===== src/rtl/mult_pipe_stream.sv =====
// mult_pipe_stream: pipelined signed/unsigned multiplier with valid/ready handshake and tag sideband
// Ports: clk, rst (sync, active-high); in_valid/in_ready/in_signed/multiplicand/multiplier/in_tag (operand beat);
//        out_valid/out_ready/product/out_tag (result beat); busy = any stage holds a valid op.
module mult_pipe_stream #(
  parameter int WIDTH = 8,
  parameter int LATENCY = 3,
  parameter int TAG_W = 4
) (
  input  logic                 clk,
  input  logic                 rst,
  input  logic                 in_valid,
  output logic                 in_ready,
  input  logic                 in_signed,
  input  logic [WIDTH-1:0]     multiplicand,
  input  logic [WIDTH-1:0]     multiplier,
  input  logic [TAG_W-1:0]     in_tag,
  output logic                 out_valid,
  input  logic                 out_ready,
  output logic [2*WIDTH-1:0]   product,
  output logic [TAG_W-1:0]     out_tag,
  output logic                 busy
);
  localparam int L = LATENCY;
  localparam int PW = 2 * WIDTH;
  logic [L-1:0] v_q, v_d;
  logic [L-2:0] mv;
  logic [WIDTH-1:0] a_q, a_d, b_q, b_d;
  logic s_q, s_d;
  logic [TAG_W-1:0] t0_q, t0_d;
  logic [L-1:1][PW-1:0] p_q, p_d;
  logic [L-1:1][TAG_W-1:0] t_q, t_d;
  logic [PW-1:0] ax, bx, mul;
  // Stage k advances when the output is taken or any later stage has a hole to collapse into.
  always_comb begin
    for (int k = 0; k < L - 1; k++) mv[k] = out_ready | ~&(v_q | ({L{1'b1}} >> (L - 1 - k)));
    in_ready = ~rst & (~v_q[0] | mv[0]);
    ax = s_q ? {{WIDTH{a_q[WIDTH-1]}}, a_q} : {{WIDTH{1'b0}}, a_q};
    bx = s_q ? {{WIDTH{b_q[WIDTH-1]}}, b_q} : {{WIDTH{1'b0}}, b_q};
    mul = ax * bx;
    v_d = v_q;
    a_d = a_q;
    b_d = b_q;
    s_d = s_q;
    t0_d = t0_q;
    p_d = p_q;
    t_d = t_q;
    if (in_ready) begin
      v_d[0] = in_valid;
      a_d = multiplicand;
      b_d = multiplier;
      s_d = in_signed;
      t0_d = in_tag;
    end
    if (mv[0]) begin
      v_d[1] = v_q[0];
      p_d[1] = mul;
      t_d[1] = t0_q;
    end
    for (int k = 1; k < L - 1; k++)
      if (mv[k]) begin
        v_d[k+1] = v_q[k];
        p_d[k+1] = p_q[k];
        t_d[k+1] = t_q[k];
      end
  end
  always_ff @(posedge clk)
    if (rst) begin
      v_q <= '0;
      a_q <= '0;
      b_q <= '0;
      s_q <= 1'b0;
      t0_q <= '0;
      p_q <= '0;
      t_q <= '0;
    end else begin
      v_q <= v_d;
      a_q <= a_d;
      b_q <= b_d;
      s_q <= s_d;
      t0_q <= t0_d;
      p_q <= p_d;
      t_q <= t_d;
    end
  assign out_valid = v_q[L-1];
  assign product = p_q[L-1];
  assign out_tag = t_q[L-1];
  assign busy = |v_q;
endmodule


===== config.mk =====
export PLATFORM = asap7
export DESIGN_NAME = mult_pipe_stream
export DESIGN_NICKNAME = d
export VERILOG_FILES = /design/src/rtl/mult_pipe_stream.sv
export SDC_FILE = /design/constraint.sdc
export NUM_CORES = 1
export LEC_CHECK = 0
export BUFFER_PORTS_ARGS = -buffer_cell BUFx2_ASAP7_75t_R
export CORE_UTILIZATION = 56
export CORNER = TC
export CTS_CLUSTER_DIAMETER = 30
export DETAILED_ROUTE_END_ITERATION = 16
export GPL_TIMING_DRIVEN = 0
export PLACE_DENSITY_LB_ADDON = 0.1
export SETUP_SLACK_MARGIN = 40.0
export SKIP_CTS_REPAIR_TIMING = 1
export SLEW_MARGIN = 40
export SYNTH_ARGS = -nofsm -noshare
export SYNTH_HDL_FRONTEND = slang
export SYNTH_SLANG_ARGS = --single-unit

===== constraint.sdc =====
# times in ps, capacitances in fF
create_clock -name clk -period 768 [get_ports clk]
set_input_delay 192 -clock clk [delete_from_list [all_inputs] [get_ports clk]]
set_output_delay 192 -clock clk [all_outputs]
set_load 5 [all_outputs]

==> results of run 1 <==
-- stage by stage --
| stage | instance area (um^2) | setup WS [ps] |
|---|---|---|
| floorplan | 88.5 | 7.95 |
| global placement | 94.4 | -53.3 |
| detailed placement | 94.4 | -62.6 |
| CTS | 96.6 | -61.0 |
| global route | 104 | -13.5 |
| finish | 104 | 13.9 |
-- cells by family (layout without fill, tap and decap cells) --
family / count (synthesis) / count (layout)
compound gates: 102 / 102
xor+xnor: 79 / 79
flops: 64 / 64
simple gates: 206 / 206
buf+inv: 189 / 320
fa+ha+maj: 84 / 84
-- layout by cell type, fill, tap and decap left out, types with 3 or more instances in the layout --
cell | synthesis | final
BUFx2 | 60 | 90
OR3x1 | 34 | 34
XOR2x2 | 24 | 24
FAx1 | 63 | 63
INVx1 | 122 | 121
AND3x1 | 11 | 11
AND2x2 | 17 | 17
BUFx12f | 0 | 4
XNOR2x1 | 4 | 4
OA211x2 | 55 | 55
OA21x2 | 11 | 11
MAJx2 | 21 | 21
NOR2x2 | 0 | 4
BUFx3 | 2 | 70
AO21x1 | 11 | 11
NAND2x1 | 51 | 51
BUFx4 | 0 | 10
XNOR2x2 | 51 | 51
NOR2x1 | 74 | 70
OAI21x1 | 5 | 5
OR2x2 | 14 | 14
DFFHQNx1 | 64 | 63
BUFx4f | 2 | 4
AO22x1 | 3 | 3
BUFx6f | 2 | 14
AOI21x1 | 11 | 11
-- sequential cells by signal, indices dropped and copies added (netlist names) --
signal	cells
a_q	8
b_q	8
out_tag	4
p_q	16
product	16
s_q	1
t0_q	4
t_q	4
v_q	3
-- final cells by class --
type                    instances  area share
plain buffers                  66      0.0652
clock buffers                  14      0.0189
clock inverters                 2     0.00169
inverters                     123      0.0524
multi-input cells             471       0.565
flip-flops and latches         64       0.180
well taps                      90      0.0253
repair buffers                115      0.0908
-- routing by layer --
metal  wire (um)  share of wire  global-route usage
M3           874           0.53               0.208
M2           599           0.37               0.215
M4           137          0.084              0.0264
M5            28          0.017              0.0155
M6             0              0                   0
M7             0              0                   0
-- worst reg2reg max path, stage by stage, from the launching register on --
cell and delay, ps:
DFFHQNx1 62, BUFx6f 27, BUFx12f 20, NOR2x2 11, XNOR2x2 31, XNOR2x2 37
FAx1 56, OR3x1 39, INVx2 13, FAx1 59, XOR2x2 42, FAx1 65
INVx1 25, FAx1 29, MAJx2 36, MAJx2 31, MAJx2 31, MAJx2 30
MAJx2 29, MAJx2 30, XNOR2x1 24, AOI21x1 14
-- power groups by stage --
stage                     combinational, mW  sequential (mW)  clock, mW
after floorplan                      0.0912            0.116          0
after global placement                0.103            0.117          0
after detailed placement              0.104            0.117          0
after CTS                             0.104            0.113     0.0870
after global routing                  0.125            0.113     0.0899
final                                 0.119            0.113     0.0866
-- worst max path at each step --
stage	start	to	slack [ps]	cells past startpoint
6_report	a_q[0]$_SDFFE_PP0P_	p_q[14]$_SDFFE_PP0P_	14	21
5_1_grt	a_q[7]$_SDFFE_PP0P_	p_q[15]$_SDFFE_PP0P_	-14	22
4_1_cts	b_q[1]$_SDFFE_PP0P_	p_q[15]$_SDFFE_PP0P_	-61	20
3_5_place_dp	b_q[1]$_SDFFE_PP0P_	p_q[15]$_SDFFE_PP0P_	-63	20
3_3_place_gp	b_q[1]$_SDFFE_PP0P_	p_q[15]$_SDFFE_PP0P_	-53	20
2_1_floorplan	s_q$_SDFFE_PP0P_	p_q[15]$_SDFFE_PP0P_	8	21
==> reports/qor.yml, run 1 <==
slew_violations: 0
cp_max_fo: 8
yosys.area_share.simple: 0.208
multi_input_area_um2: 58.6
synth_seq_cells: 64
die_w_um: 14.5
fin_skew_ps: 4.75
clock_sinks: 64
max_stage_delay_ps: 65
critPathRequiredTime_ps: 817
power_frac_seq: 0.354
insertion_delay_ps: 63
netSwitchingPower_mw: 0.0985
crit_buf_inv: 4
dp_hpwl_um: 1320
die_area_um2: 210
synth_compound_area_frac: 0.135
synth_top_area_share: 0.213
fin_util: 0.686
vias: 6007
wl_per_cell_um: 1.74
area_growth_pct: 18.4
clockBufferDepth: 2
drtIter0Drc: 142
grt_pass1_vias: 5798
diodes: 0
stdcell_count: 945
crit_family: "adder cells"
die_h_um: 14.5
finalHoldViolCount: 0
ir_drop_mv: 1.34
worst_slew_pin_slew_ps: 104
period_share: 0.982
place_inst: 860
ios: 48
synth_cell_type_count: 33
synth-xor-area-share: 0.146
cap_viol_max_count: 0
timing.fmax_mhz: 1330
synth_comb_area_leader: "simple AND/OR/NAND/NOR gates"
critPathLaunchType: "register"
htreeDepth: 3
critical_path_class: "reg -> reg"
globalplace.congestion: 0.564
yosysTopAreaCell: "DFFHQNx1"
rsz0062_at_grt: "true"
p_int_mw: 0.220
path_common_cell: "MAJx2"
min_from: "v_q[1]$_SDFFE_PP0P_"
cts_tree: "done"
wirelength_um: 1640
hp-class: "reg -> reg"
async_flop_share: 0
synth_area_leaders: "DFFHQNx1 (21%), FAx1 (15%), XNOR2x2 (9.4%)"
leakagePower_nw: 101
fin_crit_ps: 754
final.setup.tns_ps: 0
timing.rr.end: "p_q[14]$_SDFFE_PP0P_"
p_per_area_nw_per_um2: 3080
port_buffers: 46
finalSetupViolations: 0
grt_max_degree: 12
avgSynthCellArea_um2: 0.121
synth_ff_type: "DFFHQNx1"
whs_ps: 63.3
grt_use_total: 0.0966
routed_via_density: 6.36
rrSetupSlack_ps: 14
power_mw: 0.319
synth_cells: 724
cpMaxStageDelayCell: "FAx1"
drcViolationCount: 0
nNetsFinal: 938
root_buffer: "BUFx4"
clkPwrFrac: 0.272
status: "complete, no violations"
ys_seq_area_frac: 0.213
ant_nets: 0
worstPathCellList: "BUFx6f, BUFx12f, NOR2x2, XNOR2x2, XNOR2x2, FAx1, OR3x1, INVx2, FAx1, XOR2x2, FAx1, INVx1, FAx1, MAJx2, MAJx2, MAJx2, MAJx2, MAJx2, MAJx2, XNOR2x1, AOI21x1"
reg2reg_from: "a_q[0]$_SDFFE_PP0P_"
max_slew_margin: 0.675
synth_warnings: 1
path_clk_slew_ps: 22
switching_share: 0.309
syn_nets: 812
crit_path_end_kind: "register"
nFillCells: 780
yosysMostFrequentCell: "INVx1"
grt_pass1_wl_um: 2650
worst_hold_path.endpoint: "v_q[2]$_SDFFE_PP0P_"
synth-adder-area-share: 0.179
layout-drive-gt1-share: 0.469
ys_top_cells_by_count: "INVx1 (122), NOR2x1 (74), DFFHQNx1 (64), FAx1 (63), BUFx2 (60)"
gr-total-overflow: 0
syn_area_um2: 87.5
regArea_um2: 18.7
ff2ff_path_depth: 21
drt_pass1_iterations: 4
start_util: 0.580
cp.arrival_ps: 804
cts-buffers-inserted: 9
coreArea_um2: 151
whs_path_depth: 1
rows: 45
power_frac_comb: 0.374
No activity file was read; power rests on OpenSTA's default activity.
==> run 2, diff against run 1 <==
Settings changed: CORE_ASPECT_RATIO from default to 0.6.
==> run 2 against run 1 <==
  * Largest cell class unchanged
  * Clock skew rose by 0.19 ps
  * Count of clock-buffer cells in the layout fell by 3
  * Core utilization fell by 0.51 points
  * Critical path depth rose by 2
  * Global-route usage rose by 0.15 points
  * Sequential cell count did not move
  * Via count rose by 3.9%
  * Combinational power barely moved
  * Critical path type unchanged
  * Final cell count fell by 1.7%
  * Non-clock buffer count rose by 4
  * Critical endpoint unchanged
  * Sequential share of layout area barely moved
==> reports/qor.yml, run 2 (synthesis gave the netlist of run 1 again) <==
status: "complete, no violations"  # unchanged
rsz0062_at_grt: "true"  # unchanged
area_growth_pct: 18.4  # about the same
cp-startpoint: "a_q[0]$_SDFFE_PP0P_"  # unchanged
die_w_um: 18.1  # was 14.5 um
hp-class: "reg -> reg"  # unchanged
top_usage_layer: "M2"  # unchanged
ant_nets: 0  # unchanged
critPathRequiredTime_ps: 818  # was 817 ps
insertion_delay_ps: 64  # was 63 ps
vias: 6243  # was 6,007
path_clk_slew_ps: 25  # was 22 ps
final_cell_area_um2: 104  # about the same
timing.fmax_mhz: 1320  # was 1330 MHz
cp_max_fo: 5  # was 8
cap_viol_max_count: 0  # unchanged
grt_pass1_wl_um: 2660  # was 2650 um
reg2reg_from: "a_q[0]$_SDFFE_PP0P_"  # unchanged
wl_per_cell_um: 1.87  # was 1.74 um
cts_tree: "done"  # unchanged
power_frac_comb: 0.376  # was 0.374
wirelength_um: 1730  # was 1640 um
regArea_um2: 18.7  # about the same
multi_input_area_um2: 58.7  # was 58.6 um^2
ios: 48  # unchanged
grt_pass1_vias: 5522  # was 5,798
fin_ws_ps: 11.5  # was 13.9 ps
dp_hpwl_um: 1390  # was 1320 um
grt_max_degree: 14  # was 12
p_per_area_nw_per_um2: 3080  # about the same
grt_use_m4: 0.0333  # was 0.0264
fin_skew_ps: 4.93  # was 4.75 ps
nNetsFinal: 942  # was 938
wl_m3_um: 759  # was 874 um
period_share: 0.985  # was 0.982
timing.rr.end: "p_q[14]$_SDFFE_PP0P_"  # unchanged
power_mw: 0.319  # about the same
place_area_um2: 93.9  # was 94.4 um^2
clockBufferDepth: 2  # unchanged
drt_pass1_iterations: 4  # unchanged
diodes: 0  # unchanged
leakagePower_nw: 102  # was 101 nW
grtUsagem3: 0.169  # was 0.208
finalSetupViolations: 0  # unchanged
gr-total-overflow: 0  # unchanged
layout_common_cells: "INVx1 (120), BUFx2 (89), BUFx3 (74)"  # was INVx1 (121), BUFx2 (90), NOR2x1 (70), BUFx3 (70)
rows: 35  # was 45
cts-buffers-inserted: 9  # unchanged
stdcell_count: 929  # was 945
cp.arrival_ps: 807  # was 804 ps
rrSetupSlack_ps: 12  # was 14 ps
nFillCells: 803  # was 780
final.setup.tns_ps: 0  # unchanged
crit_end: "p_q[14]$_SDFFE_PP0P_"  # unchanged
critical_path_class: "reg -> reg"  # unchanged
start_util: 0.575  # was 0.580
slew_violations: 0  # unchanged
place_inst: 840  # was 860
grt_use_total: 0.0981  # was 0.0966
die_area_um2: 212  # was 210 um^2
drcViolationCount: 0  # unchanged
port_buffers: 46  # unchanged
htreeDepth: 3  # unchanged
ff2ff_path_depth: 23  # was 21
netSwitchingPower_mw: 0.105  # was 0.0985 mW
ir_drop_mv: 1.56  # was 1.34 mV
place_ws_ps: -68.6  # was -62.6 ps
fin_crit_ps: 756  # was 754 ps
p_int_mw: 0.214  # was 0.220 mW
final_common_cell: "INVx1"  # unchanged
coreArea_um2: 152  # was 151 um^2
switching_share: 0.328  # was 0.309
layout-drive-gt1-share: 0.473  # was 0.469
wl_m4_um: 207  # was 137 um
worst_slew_pin_slew_ps: 112  # was 104 ps
max_slew_margin: 0.649  # was 0.675
power_frac_seq: 0.354  # about the same
whs_ps: 62.4  # was 63.3 ps
fin_util: 0.681  # was 0.686
finalHoldViolCount: 0  # unchanged
routed_via_density: 6.72  # was 6.36
wl_m2_um: 741  # was 599 um
die_h_um: 11.7  # was 14.5 um
root_buffer: "BUFx4"  # unchanged
crit_path_end_kind: "register"  # unchanged
drtIter0Drc: 93  # was 142
clkPwrFrac: 0.270  # was 0.272
globalplace.congestion: 0.612  # was 0.564
grt_use_m2: 0.266  # was 0.215
critPathLaunchType: "register"  # unchanged
clock_sinks: 64  # unchanged
run 2: cell types whose count changed in the layout (fill, tap and decap cells not counted), moves of 2 or more:
cell and delta:
BUFx4f -2, BUFx3 +4, BUFx6f +3, INVx6 +2
run 2: power by group through the flow:
stage / sequential (mW) / clock [mW] / combinational, mW
after floorplan: 0.116 / 0 / 0.0912
after global placement: 0.117 / 0 / 0.103
after detailed placement: 0.117 / 0 / 0.104
after CTS: 0.113 / 0.0864 / 0.104
after global routing: 0.113 / 0.0895 / 0.125
final: 0.113 / 0.0860 / 0.120
run 2: worst min-delay path by stage:
stage          slack (ps)           startpoint  cells past startpoint                  end
3_3_place_gp           63  v_q[1]$_SDFFE_PP0P_                      1  v_q[2]$_SDFFE_PP0P_
3_5_place_dp           63  v_q[1]$_SDFFE_PP0P_                      1  v_q[2]$_SDFFE_PP0P_
4_1_cts                62  v_q[1]$_SDFFE_PP0P_                      1  v_q[2]$_SDFFE_PP0P_
6_report               62  v_q[1]$_SDFFE_PP0P_                      1  v_q[2]$_SDFFE_PP0P_
2_1_floorplan          60  v_q[1]$_SDFFE_PP0P_                      1  v_q[2]$_SDFFE_PP0P_
5_1_grt                65  v_q[1]$_SDFFE_PP0P_                      1  v_q[2]$_SDFFE_PP0P_
run 2: critical path: stages (launching register included):
cell and delay, ps:
DFFHQNx1 67, BUFx6f 29, BUFx12f 19, NOR2x2 10
XNOR2x2 36, XNOR2x2 29, FAx1 61, OR3x1 39
INVx2 13, FAx1 40, BUFx3 25, XOR2x2 29
FAx1 57, BUFx3 26, INVx2 10, FAx1 24
MAJx2 35, MAJx2 29, MAJx2 32, MAJx2 31
MAJx2 28, MAJx2 31, XNOR2x1 24, AOI21x1 14
run 2: final cells by class:
class                   instances  area share
flip-flops and latches         64       0.180
multi-input cells             471       0.567
clock buffers                  11      0.0151
repair buffers                119      0.0950
well taps                      70      0.0197
clock inverters                 5     0.00704
inverters                     123      0.0525
plain buffers                  66      0.0639
run 2: routing by layer:
| metal | share of wire | vias to the layer above |
|---|---|---|
| M4 | 0.12 | 30 |
| M3 | 0.44 | 371 |
| M2 | 0.43 | 3486 |
| M7 | 0 | - |
| M6 | 0 | 0 |
| M5 | 0.014 | 0 |
| M1 | - | 2356 |
